[src/rtl/cpu_mem_sequencer.sv]
// cpu_mem_sequencer
//   Fetch / load-store sequencer for the multi-cycle CPU. Owns the PC and the
//   instruction register and drives a single memory port through a req/ack
//   handshake, so the memory behind it may take any number of cycles.
//
// Ports
//   clk            clock, rising edge
//   reset          synchronous, active-low reset
//   mem_req        memory request, held until acknowledged
//   mem_we         1 = write, 0 = read (valid with mem_req)
//   mem_addr       memory address (valid with mem_req)
//   mem_wdata      write data (valid with mem_req & mem_we)
//   mem_rdata      read data, sampled on the ack cycle
//   mem_ack        memory completes the current request this cycle
//   retire         core finished the instruction; advance the PC
//   branch_en      with retire: load branch_target instead of PC+PC_STEP
//   branch_target  branch destination
//   ls_req         load/store request for the current instruction
//   ls_we          1 = store, 0 = load
//   ls_addr        load/store address
//   ls_wdata       store data
//   pc             address of the instruction held in instr
//   instr          instruction register
//   instr_valid    one-cycle pulse when a new instruction is latched
//   ls_rdata       load data register
//   ls_done        one-cycle pulse when a load/store completes
//   bus_err        sticky memory timeout flag
//   state          current state (FETCH=0, EXEC=1, LSU=2, HALT=3)

module cpu_mem_sequencer #(
  parameter int unsigned        ADDR_W       = 16,
  parameter int unsigned        DATA_W       = 16,
  parameter logic [ADDR_W-1:0]  RESET_VECTOR = '0,
  parameter int unsigned        PC_STEP      = 1,
  parameter int unsigned        TIMEOUT      = 255
) (
  input  logic              clk,
  input  logic              reset,
  output logic              mem_req,
  output logic              mem_we,
  output logic [ADDR_W-1:0] mem_addr,
  output logic [DATA_W-1:0] mem_wdata,
  input  logic [DATA_W-1:0] mem_rdata,
  input  logic              mem_ack,
  input  logic              retire,
  input  logic              branch_en,
  input  logic [ADDR_W-1:0] branch_target,
  input  logic              ls_req,
  input  logic              ls_we,
  input  logic [ADDR_W-1:0] ls_addr,
  input  logic [DATA_W-1:0] ls_wdata,
  output logic [ADDR_W-1:0] pc,
  output logic [DATA_W-1:0] instr,
  output logic              instr_valid,
  output logic [DATA_W-1:0] ls_rdata,
  output logic              ls_done,
  output logic              bus_err,
  output logic [2:0]        state
);

  localparam int unsigned CNT_W = (TIMEOUT < 2) ? 1 : $clog2(TIMEOUT + 1);

  typedef enum logic [2:0] {
    ST_FETCH = 3'd0,
    ST_EXEC  = 3'd1,
    ST_LSU   = 3'd2,
    ST_HALT  = 3'd3
  } state_e;

  state_e              state_q, state_d;
  logic [ADDR_W-1:0]   pc_q, pc_d;
  logic [DATA_W-1:0]   instr_q, instr_d;
  logic [DATA_W-1:0]   ls_rdata_q, ls_rdata_d;
  logic                mem_req_q, mem_req_d;
  logic                mem_we_q, mem_we_d;
  logic [ADDR_W-1:0]   mem_addr_q, mem_addr_d;
  logic [DATA_W-1:0]   mem_wdata_q, mem_wdata_d;
  logic                instr_valid_q, instr_valid_d;
  logic                ls_done_q, ls_done_d;
  logic                bus_err_q, bus_err_d;
  logic [CNT_W-1:0]    cnt_q, cnt_d;
  logic [ADDR_W-1:0]   pc_next;
  logic                timeout_hit;

  always_comb begin
    state_d       = state_q;
    pc_d          = pc_q;
    instr_d       = instr_q;
    ls_rdata_d    = ls_rdata_q;
    mem_req_d     = mem_req_q;
    mem_we_d      = mem_we_q;
    mem_addr_d    = mem_addr_q;
    mem_wdata_d   = mem_wdata_q;
    instr_valid_d = 1'b0;
    ls_done_d     = 1'b0;
    bus_err_d     = bus_err_q;
    cnt_d         = cnt_q;
    pc_next       = pc_q;
    // The current cycle is the TIMEOUT-th unacknowledged request cycle.
    timeout_hit   = (TIMEOUT != 0) && ((32'(cnt_q) + 32'd1) >= TIMEOUT);

    unique case (state_q)
      ST_FETCH: begin
        if (!mem_req_q) begin
          // Only reached straight after reset; later fetches are launched
          // from EXEC so that a zero-wait fetch costs a single FETCH cycle.
          mem_req_d  = 1'b1;
          mem_we_d   = 1'b0;
          mem_addr_d = pc_q;
          cnt_d      = '0;
        end else if (mem_ack) begin
          instr_d       = mem_rdata;
          instr_valid_d = 1'b1;
          mem_req_d     = 1'b0;
          state_d       = ST_EXEC;
        end else if (timeout_hit) begin
          mem_req_d = 1'b0;
          bus_err_d = 1'b1;
          state_d   = ST_HALT;
        end else begin
          cnt_d = cnt_q + CNT_W'(1);
        end
      end

      ST_EXEC: begin
        if (ls_req) begin
          mem_req_d   = 1'b1;
          mem_we_d    = ls_we;
          mem_addr_d  = ls_addr;
          mem_wdata_d = ls_wdata;
          cnt_d       = '0;
          state_d     = ST_LSU;
        end else if (retire) begin
          pc_next    = branch_en ? branch_target : pc_q + ADDR_W'(PC_STEP);
          pc_d       = pc_next;
          mem_req_d  = 1'b1;
          mem_we_d   = 1'b0;
          mem_addr_d = pc_next;
          cnt_d      = '0;
          state_d    = ST_FETCH;
        end
      end

      ST_LSU: begin
        if (mem_ack) begin
          if (!mem_we_q) begin
            ls_rdata_d = mem_rdata;
          end
          ls_done_d = 1'b1;
          mem_req_d = 1'b0;
          mem_we_d  = 1'b0;
          state_d   = ST_EXEC;
        end else if (timeout_hit) begin
          mem_req_d = 1'b0;
          mem_we_d  = 1'b0;
          bus_err_d = 1'b1;
          state_d   = ST_HALT;
        end else begin
          cnt_d = cnt_q + CNT_W'(1);
        end
      end

      ST_HALT: begin
        mem_req_d = 1'b0;
        mem_we_d  = 1'b0;
        bus_err_d = 1'b1;
      end

      default: begin
        state_d = ST_FETCH;
      end
    endcase
  end

  always_ff @(posedge clk) begin
    if (!reset) begin
      state_q       <= ST_FETCH;
      pc_q          <= RESET_VECTOR;
      instr_q       <= '0;
      ls_rdata_q    <= '0;
      mem_req_q     <= 1'b0;
      mem_we_q      <= 1'b0;
      mem_addr_q    <= '0;
      mem_wdata_q   <= '0;
      instr_valid_q <= 1'b0;
      ls_done_q     <= 1'b0;
      bus_err_q     <= 1'b0;
      cnt_q         <= '0;
    end else begin
      state_q       <= state_d;
      pc_q          <= pc_d;
      instr_q       <= instr_d;
      ls_rdata_q    <= ls_rdata_d;
      mem_req_q     <= mem_req_d;
      mem_we_q      <= mem_we_d;
      mem_addr_q    <= mem_addr_d;
      mem_wdata_q   <= mem_wdata_d;
      instr_valid_q <= instr_valid_d;
      ls_done_q     <= ls_done_d;
      bus_err_q     <= bus_err_d;
      cnt_q         <= cnt_d;
    end
  end

  assign mem_req     = mem_req_q;
  assign mem_we      = mem_we_q;
  assign mem_addr    = mem_addr_q;
  assign mem_wdata   = mem_wdata_q;
  assign pc          = pc_q;
  assign instr       = instr_q;
  assign instr_valid = instr_valid_q;
  assign ls_rdata    = ls_rdata_q;
  assign ls_done     = ls_done_q;
  assign bus_err     = bus_err_q;
  assign state       = state_q;

endmodule

[config.mk]
export PLATFORM = asap7
export DESIGN_NAME = cpu_mem_sequencer
export DESIGN_NICKNAME = d
export VERILOG_FILES = /design/src/rtl/cpu_mem_sequencer.sv
export SDC_FILE = /design/constraint.sdc
export NUM_CORES = 1
export LEC_CHECK = 0
export ABC_AREA = 1
export BUFFER_PORTS_ARGS = -buffer_cell BUFx4_ASAP7_75t_R
export CELL_PAD_IN_SITES_DETAIL_PLACEMENT = 0
export CELL_PAD_IN_SITES_GLOBAL_PLACEMENT = 2
export CORE_UTILIZATION = 34
export CORNER = BC
export CTS_BUF_LIST = BUFx4_ASAP7_75t_R
export DETAILED_ROUTE_END_ITERATION = 8
export GPL_ROUTABILITY_DRIVEN = 0
export GPL_TIMING_DRIVEN = 0
export PLACE_DENSITY = 0.82
export SLEW_MARGIN = 0
export SYNTH_ARGS = -nofsm -noshare
export SYNTH_HDL_FRONTEND = slang
export SYNTH_SLANG_ARGS = --single-unit
[constraint.sdc]
# times in ps, capacitances in fF
create_clock -name clk -period 310 [get_ports clk]
set_input_delay 93 -clock clk [delete_from_list [all_inputs] [get_ports clk]]
set_output_delay 93 -clock clk [all_outputs]
set_load 2 [all_outputs]
==> results of run 1 <==
[placed cells by master (no fill, tap or decap), types with 3 or more instances in the layout]
master and instances:
INVx2 7, AO21x1 37, NOR2x2 8, AOI221x1 14, NAND2x2 4, AND3x1 11, INVx3 3, OR4x1 6
BUFx2 30, BUFx6f 5, NAND2x1 62, INVx1 109, OAI21x1 17, BUFx4 164, AND2x2 15, OA211x2 32
NAND3x1 3, INVx6 4, NOR2x1 30, AOI21x1 39, OA21x2 62, AO22x1 4, DFFHQNx1 95
[worst register-to-register path: stages, from the launching register on]
cell and delay [ps]:
DFFHQNx1 55, NOR2x2 21, NAND2x2 18, NOR2x1 20, NAND2x2 24, NOR2x2 16, NAND2x1 19, NOR2x1 17
NOR2x1 15, NOR2x1 10, AOI21x1 9
[power breakdown]
part	internal, mW	switching (mW)	leakage, nW
combinational	0.422	0.416	43.9
sequential	0.630	0.0569	15.5
clock	0.0915	0.194	1.33
[through the flow]
stage	hold WS (ps)	cells	total power, mW	cell area (µm²)	util [%]
finish	46.0	885	1.81	95.3	44.3
CTS	46.0	885	1.82	95.3	44.3
global placement	45.1	869	1.55	93.4	43.4
global route	47.6	885	1.88	95.3	44.3
detailed placement	45.1	869	1.55	93.4	43.4
floorplan	44.1	606	1.29	74.4	-
[final cells by class]
class                           instances  area, µm²
Fill cell                            1151        120
Multi-Input combinational cell        351       37.5
Sequential cell                        95       27.7
Timing Repair Buffer                  155       15.8
Inverter                              121       5.63
Buffer                                 38       3.53
Tap cell                              108       3.15
Clock inverter                          7      0.991
Clock buffer                            9      0.919
Tie cell                                1     0.0437
[flip-flops by register name, summed over array words and instances (netlist names), 2 cells and up]
register	count
cnt_q	8
mem_wdata	16
pc	16
state	2
instr	16
ls_rdata	16
mem_addr	16
[logic make-up (layout without fill, tap and decap cells)]
kind of cell,after synthesis,in the layout,synth area share [%]
flops,95,95,37.2
other cells,1,1,0.0588
compound gates,207,207,31.7
buf+inv,159,330,12.3
simple gates,142,142,18.2
xor+xnor,2,2,0.451
[layer usage]
metal | track usage (%) | up-vias
M7 | 0 | -
M6 | 0 | 0
M5 | 2.94 | 0
M4 | 2.25 | 88
M3 | 15.5 | 316
M2 | 18.3 | 3050
M1 | - | 2294
[worst max-delay path by stage]
stage                    end  slack [ps]
finish              state[1]          66
global placement    cnt_q[2]          28
detailed placement  cnt_q[2]          28
CTS                 state[1]          64
global route           pc[7]          59
floorplan           cnt_q[2]          58
==> results.sh, run 1 <==
export IMPL_power_leakage_nw=60.7
export IMPL_cpPeakStageDelay_ps=41
export IMPL_maxCapViolations=0
export IMPL_grtUsageTotal_pct=7.97
export IMPL_final_hold_viol_count=0
export IMPL_tightest_slew_ps=56.3
export IMPL_reg2reg_depth=10
export IMPL_crit_slowest_cell="DFFHQNx1"
export IMPL_holdPathEnd="mem_addr[5]"
export IMPL_synthesis_area_um2=74.4
export IMPL_antennaDiodeCount=0
export IMPL_start_util_pct=34.6
export IMPL_crit_buf_inv=3
export IMPL_synthMostInstantiatedCell="INVx1"
export IMPL_final_antenna_net_count=0
export IMPL_cp_depth=3
export IMPL_topRoutingLayerUsed="M5"
export IMPL_ys_types=32
export IMPL_cts_hold_buf=0
export IMPL_die_h_um=16.8
export IMPL_die_area_um2=282
export IMPL_fmax_mhz=4100
export IMPL_syn_avg_cell_area_um2=0.123
export IMPL_cp_cell_sequence="BUFx2 -> INVx3 -> BUFx4"
export IMPL_cts_setup_buffers=0
export IMPL_cellPowerDensity_nw_per_um2=19000
export IMPL_finalCriticalPeriod_ps=244
export IMPL_async_flop_share_pct=0
export IMPL_synth_seq_area_share_pct=37.2
export IMPL_rsz0062_at_grt="no"
export IMPL_netlist_instances=606
export IMPL_critical_path_arrival_ps=151
export IMPL_port_buffers=155
export IMPL_worstReg2RegStart="pc[0]"
export IMPL_synthFlopType="DFFHQNx1"
export IMPL_drive_gt1_share_pct=44.4
export IMPL_crit_family="buffers and inverters"
export IMPL_row_count=54
export IMPL_crit_required_ps=217
export IMPL_cts_tree="built"
export IMPL_cp_start_kind="flip-flop"
export IMPL_cts_htree_levels=3
export IMPL_cts_resized=0
export IMPL_finalWorstSetupSlack_ps=66.2
export IMPL_yosysWarnings=1
export IMPL_hold_depth=2
export IMPL_drt_pass1_iter_count=4
export IMPL_crit_fanout=10
export IMPL_irDropWorstVdd_mv=3.95
export IMPL_grt_first_pass_wirelength_mm=2.87
export IMPL_syn_nets=677
export IMPL_dr_wl_m3_um=855
export IMPL_nNetsFinal=843
export IMPL_synth_top_cell_area_share_pct=37.2
export IMPL_ys_top_cells_by_area="DFFHQNx1 (37%), OA21x2 (8.5%), NAND2x1 (7.3%)"
export IMPL_clk_latency_ps=51
export IMPL_synth_seq_cells=95
export IMPL_m2_length_um=771
export IMPL_crit_start="state[1]"
export IMPL_grt_max_degree=19
export IMPL_post_route_period_util_pct=78.6
export IMPL_outcome="finished clean"
export IMPL_drt_iter0_drc=54
export IMPL_grt_pass1_vias=5583
export IMPL_grt_overflow_total=0
export IMPL_yosys_top_cells_count="INVx1 (109), DFFHQNx1 (95), NAND2x1 (62), OA21x2 (62), AOI21x1 (39)"
export IMPL_m4_length_um=138
export IMPL_cts_sinks=95
export IMPL_wl_mm=1.85
export IMPL_relSlewSlack_pct=82.4
export IMPL_fin_skew_ps=4.20
export IMPL_die_x_um=16.8
export IMPL_wl_per_cell_um=2.09
export IMPL_root_buffer="BUFx4"
export IMPL_preCtsSetupSlack_ps=27.5
export IMPL_dp_hpwl_mm=1.45
export IMPL_end_kind="output pin"
export IMPL_tns_ps=0
export IMPL_crit_type="reg2out"
export IMPL_vias_per_cell=6.49
export IMPL_hold_class="reg2reg"
export IMPL_ctsLongestPathBuffers=2
export IMPL_ios=159
export IMPL_area_growth_pct=28.1
export IMPL_slew_viol_final=0
export IMPL_vias=5748
export IMPL_cts_clk_slew_worst_paths_ps=24
export IMPL_holdCritStartpoint="mem_addr[5]"
export IMPL_cts_buffers=9
export IMPL_synth_top_area_cell="DFFHQNx1"
export IMPL_finalSetupViolCount=0
export IMPL_core_um2=215
export IMPL_reg2reg_slack_ps=76
export IMPL_drc=0
export IMPL_worstReg2RegEnd="pc[12]"
Power figures use the tool's default switching activity.
==> inputs of run 2 (changes only) <==
==> constraint.sdc (replaced) <==
# times in ps, capacitances in fF
create_clock -name clk -period 240 [get_ports clk]
set_input_delay 72 -clock clk [delete_from_list [all_inputs] [get_ports clk]]
set_output_delay 72 -clock clk [all_outputs]
set_load 2 [all_outputs]
==> run 2 against run 1 <==
  * Via count up 0.10%
  * Count of clock-buffer cells in the layout unchanged
  * Non-clock buffer count grew 4
  * Core utilization grew 0.20 points
  * First-iteration DRC count up 26%
  * Setup slack got worse by 57 ps
  * Sequential power rose by 29%
  * Power rose by 29%
  * Wire length increased by 0.16%
  * Sequential share of layout area decreased by 0.10 points
==> results.sh, run 2 (same netlist as run 1, synthesis figures left out) <==
export IMPL_outcome="finished clean"
export IMPL_cpPeakStageDelay_ps=41
export IMPL_grt_max_degree=19
export IMPL_post_route_period_util_pct=96.0
export IMPL_final_common_cell="BUFx4"
export IMPL_finalCriticalPeriod_ps=231
export IMPL_die_h_um=16.8
export IMPL_root_buffer="BUFx4"
export IMPL_port_buffers=155
export IMPL_wl_mm=1.85
export IMPL_critical_path_arrival_ps=271
export IMPL_irDropWorstVdd_mv=5.08
export IMPL_cp_start_kind="flip-flop"
export IMPL_crit_type="reg2reg"
export IMPL_dr_wl_m3_um=858
export IMPL_ctsLongestPathBuffers=2
export IMPL_final_hold_viol_count=0
export IMPL_preCtsSetupSlack_ps=-21.5
export IMPL_nFillCells=1148
export IMPL_tns_ps=0
export IMPL_cts_buffers=9
export IMPL_end_kind="flip-flop"
export IMPL_m2_length_um=775
export IMPL_cts_clk_slew_worst_paths_ps=25
export IMPL_fmax_mhz=4340
export IMPL_area_growth_pct=28.7
export IMPL_vias=5754
export IMPL_clk_latency_ps=51
export IMPL_cp_cell_sequence="BUFx2 -> INVx3 -> NOR2x1 -> AND3x1 -> BUFx2 -> INVx1 -> BUFx2 -> AO21x1 -> AOI21x1"
export IMPL_m4_length_um=134
export IMPL_cts_hold_buf=0
export IMPL_grt_pass1_vias=5583
export IMPL_cts_tree="built"
export IMPL_fin_skew_ps=4.26
export IMPL_crit_family="buffers and inverters"
export IMPL_row_count=54
export IMPL_rsz0062_at_grt="no"
export IMPL_cp_common_cell="BUFx2"
export IMPL_drt_iter0_drc=68
export IMPL_placed_cell_area_um2=93.4
export IMPL_dp_hpwl_mm=1.45
export IMPL_nNetsFinal=847
export IMPL_grtUsageTotal_pct=7.97
export IMPL_maxCapViolations=0
export IMPL_tightest_slew_ps=56.3
export IMPL_crit_required_ps=280
export IMPL_drive_gt1_share_pct=45.1
export IMPL_ios=159
export IMPL_core_um2=215
export IMPL_final_antenna_net_count=0
export IMPL_crit_fanout=10
export IMPL_crit_slowest_cell="DFFHQNx1"
export IMPL_grt_first_pass_wirelength_mm=2.87
export IMPL_design_area_um2=95.7
export IMPL_drt_pass1_iter_count=4
export IMPL_drc=0
export IMPL_crit_buf_inv=5
export IMPL_slew_viol_final=0
export IMPL_grt_overflow_total=0
export IMPL_vias_per_cell=6.47
export IMPL_power_leakage_nw=61.3
export IMPL_finalWorstSetupSlack_ps=9.48
export IMPL_finalSetupViolCount=0
export IMPL_die_area_um2=282
export IMPL_relSlewSlack_pct=82.4
export IMPL_start_util_pct=34.6
export IMPL_wl_per_cell_um=2.08
export IMPL_antennaDiodeCount=0
export IMPL_die_x_um=16.8
export IMPL_utilization_pct=44.5
export IMPL_layout_common_cells="BUFx4 (164), INVx1 (109), DFFHQNx1 (93), OA21x2 (62), NAND2x1 (61)"
export IMPL_cts_sinks=95
export IMPL_hold_class="in2reg"
export IMPL_cts_htree_levels=3
export IMPL_cellPowerDensity_nw_per_um2=24500
-- run 2: cell types whose count changed in the layout (fill, tap and decap cells not counted), sizes merged --
cell | previous run | this run
BUF | 202 | 206
-- run 2: what timing repair did --
item / 4_1_cts / 5_1_grt
setup buffers: 0 / 4
gates resized for setup: 0 / 3
endpoints found under the setup margin: 0 / 7
-- run 2: report_power, final --
group          internal, mW  switching, mW
sequential            0.815         0.0738
clock                 0.118          0.250
combinational         0.547          0.538
total                  1.48          0.862
-- run 2: final cells by class --
class | instances | area (µm²) | share of cell area [%]
Buffer | 38 | 3.53 | 3.69
Multi-Input combinational cell | 351 | 37.5 | 39.2
Tap cell | 108 | 3.15 | 3.29
Inverter | 121 | 5.63 | 5.88
Tie cell | 1 | 0.0437 | 0.0457
Clock inverter | 7 | 0.991 | 1.04
Timing Repair Buffer | 159 | 16.2 | 16.9
Sequential cell | 95 | 27.7 | 29.0
Clock buffer | 9 | 0.919 | 0.960
-- run 2: stage by stage --
stage | instances | total power, mW | hold slack [ps]
global placement | 869 | 2.00 | 45.1
detailed placement | 869 | 2.01 | 45.1
floorplan | 606 | 1.67 | 44.1
global route | 889 | 2.43 | 34.9
CTS | 885 | 2.36 | 35.7
finish | 889 | 2.34 | 37.9
-- run 2: worst paths after layout --
kind         cells past startpoint  slack (ps)        start          end
min                              2          38      mem_ack      ls_done
max reg2reg                      9           9     state[1]       pc[12]
max                              9           9     state[1]       pc[12]
min reg2reg                      2          46  mem_addr[5]  mem_addr[5]
-- run 2: layer usage --
metal / up-vias / share of wire, % / global-route usage, %
M7: - / 0 / 0
M6: 0 / 0 / 0
M5: 0 / 4.5 / 2.94
M4: 88 / 7.2 / 2.25
M3: 301 / 46 / 15.5
M2: 3063 / 42 / 18.3
M1: 2302 / - / -
==> inputs of run 3 (changes only) <==
--- a/config.mk
+++ b/config.mk
@@ -9,13 +9,13 @@
 export BUFFER_PORTS_ARGS = -buffer_cell BUFx4_ASAP7_75t_R
 export CELL_PAD_IN_SITES_DETAIL_PLACEMENT = 0
 export CELL_PAD_IN_SITES_GLOBAL_PLACEMENT = 2
-export CORE_UTILIZATION = 34
+export CORE_UTILIZATION = 33
 export CORNER = BC
-export CTS_BUF_LIST = BUFx4_ASAP7_75t_R
+export CTS_BUF_LIST = BUFx16f_ASAP7_75t_R
 export DETAILED_ROUTE_END_ITERATION = 8
 export GPL_ROUTABILITY_DRIVEN = 0
 export GPL_TIMING_DRIVEN = 0
-export PLACE_DENSITY = 0.82
+export PLACE_DENSITY = 0.79
 export SLEW_MARGIN = 0
 export SYNTH_ARGS = -nofsm -noshare
 export SYNTH_HDL_FRONTEND = slang
==> run 3 against run 2 <==
  * First-iteration DRC count up 16%
  * Via count down 0.35%
  * Count of clock-buffer cells in the layout up 1
  * Setup slack worse by 0.22 ps
  * Combinational power about the same
  * Wire length up 0.22%
==> results.sh, run 3 (same netlist as run 1, synthesis figures left out) <==
export IMPL_core_um2=222
export IMPL_finalPower_mw=2.64
export IMPL_vias_per_cell=6.46
export IMPL_p_comb_share_pct=41.1
export IMPL_vias=5734
export IMPL_drc=0
export IMPL_ios=159
export IMPL_wl_per_cell_um=2.09
export IMPL_m2_length_um=770
export IMPL_root_buffer="BUFx16f"
export IMPL_wl_mm=1.86
export IMPL_critical_path_arrival_ps=265
export IMPL_grtUsageTotal_pct=7.79
export IMPL_cts_clk_slew_worst_paths_ps=13
export IMPL_cts_tree="built"
export IMPL_irDropWorstVdd_mv=7.68
export IMPL_pwr_share_seq_pct=34.0
export IMPL_crit_type="reg2reg"
export IMPL_cts_buffers=9
export IMPL_rsz0062_at_grt="no"
export IMPL_grt_max_degree=17
export IMPL_antennaDiodeCount=0
export IMPL_cts_resized=0
export IMPL_crit_family="simple AND/OR/NAND/NOR gates"
export IMPL_hold_class="reg2reg"
export IMPL_drt_pass1_iter_count=3
export IMPL_cellPowerDensity_nw_per_um2=27100
export IMPL_dp_hpwl_mm=1.47
export IMPL_crit_buf_inv=1
export IMPL_finalSetupViolCount=0
export IMPL_netSwitchingFraction_pct=33.2
export IMPL_drive_gt1_share_pct=44.3
export IMPL_crit_required_ps=274
export IMPL_crit_end="mem_addr[10]"
export IMPL_worstReg2RegEnd="mem_addr[10]"
export IMPL_cp_start_kind="flip-flop"
export IMPL_clkPwrFrac_pct=24.9
export IMPL_post_route_period_util_pct=96.1
export IMPL_p_sw_mw=0.876
export IMPL_crit_start="pc[0]"
export IMPL_die_area_um2=289
export IMPL_final_common_cell="BUFx4"
export IMPL_power_leakage_nw=63.0
export IMPL_final_antenna_net_count=0
export IMPL_hold_slack_ps=45.1
export IMPL_nNetsFinal=843
export IMPL_tns_ps=0
export IMPL_ctsLongestPathBuffers=2
export IMPL_reg2reg_depth=11
export IMPL_placed_cell_area_um2=93.4
export IMPL_die_h_um=17.0
export IMPL_maxCapViolations=0
export IMPL_tightest_slew_ps=57.0
export IMPL_topRoutingLayerUsed="M5"
export IMPL_port_buffers=155
export IMPL_design_area_um2=97.3
export IMPL_grt_first_pass_wirelength_mm=2.82
export IMPL_m4_length_um=160
export IMPL_cts_setup_buffers=0
export IMPL_cts_hold_buf=0
export IMPL_fmax_mhz=4330
export IMPL_drt_iter0_drc=79
export IMPL_row_count=55
export IMPL_die_x_um=17.0
export IMPL_relSlewSlack_pct=82.2
export IMPL_worstReg2RegStart="pc[0]"
export IMPL_finalCriticalPeriod_ps=231
export IMPL_cpPeakStageDelay_ps=52
export IMPL_reg2reg_slack_ps=9
export IMPL_crit_slowest_cell="DFFHQNx1"
export IMPL_cp_depth=11
export IMPL_slew_viol_final=0
export IMPL_end_kind="flip-flop"
export IMPL_cp_cell_sequence="NOR2x2 -> NAND2x2 -> NOR2x1 -> NAND2x2 -> NOR2x1 -> NAND2x1 -> INVx1 -> NAND2x1 -> AOI21x1 -> OAI21x1 -> AOI21x1"
export IMPL_grt_overflow_total=0
export IMPL_layout_common_cells="BUFx4 (155), INVx1 (110), DFFHQNx1 (95), NAND2x1 (62), OA21x2 (62)"
export IMPL_area_growth_pct=30.8
export IMPL_fin_skew_ps=4.25
export IMPL_cts_sinks=95
export IMPL_intPower_mw=1.76
export IMPL_start_util_pct=33.5
export IMPL_final_hold_viol_count=0
export IMPL_grt_pass1_vias=5538
export IMPL_dr_wl_m3_um=856
export IMPL_crit_fanout=7
export IMPL_clk_latency_ps=39
export IMPL_cts_htree_levels=3
export IMPL_outcome="finished clean"
==> run 3: cell types whose count changed in the layout (fill, tap and decap cells not counted), moves of 2 or more <==
cell / delta
DFFHQNx2: -2
DFFHQNx1: +2
BUFx16f: +10
BUFx3: -4
BUFx4: -9
INVx6: -2
==> run 3: per-layer routing <==
metal | global-route usage, % | up-vias
M1 | - | 2293
M2 | 17.8 | 3053
M3 | 15.2 | 298
M4 | 2.87 | 90
M5 | 2.22 | 0
M6 | 0 | 0
M7 | 0 | -
==> run 3: power groups by stage <==
stage / sequential (mW) / combinational (mW) / clock [mW]
2_1_floorplan: 0.907 / 0.764 / 0
5_1_grt: 0.902 / 1.13 / 0.681
6_report: 0.896 / 1.08 / 0.657
4_1_cts: 0.898 / 1.09 / 0.665
3_3_place_gp: 0.914 / 1.09 / 0
3_5_place_dp: 0.915 / 1.09 / 0
==> run 3: worst min-delay path by stage <==
stage                         to         start  depth (start not counted)
finish              mem_addr[15]  mem_addr[15]                          2
detailed placement  mem_addr[15]  mem_addr[15]                          2
CTS                 mem_addr[15]  mem_addr[15]                          2
global placement     mem_addr[5]   mem_addr[5]                          2
floorplan           mem_addr[10]  mem_addr[10]                          2
global route        mem_addr[15]  mem_addr[15]                          2
==> run 3: tightest hold or removal path: stages, from the launching register on <==
cell and delay [ps]:
DFFHQNx1 37, AO21x1 15, AOI21x1 5
==> run 3: layout make-up <==
type	instances	area [µm²]
Clock buffer	10	3.21
Tie cell	1	0.0437
Clock inverter	6	0.700
Buffer	38	3.53
Sequential cell	95	27.7
Multi-Input combinational cell	351	37.5
Inverter	121	5.63
Timing Repair Buffer	155	15.8
Tap cell	110	3.21
Fill cell	1143	125
==> run 3: metrics by stage <==
stage	cells	utilization [%]	setup WS, ps
finish	887	43.8	9.26
global route	887	43.8	0.583
CTS	887	43.8	10.8
detailed placement	871	42.1	-21.0
global placement	871	42.1	-20.6
floorplan	606	-	9.03
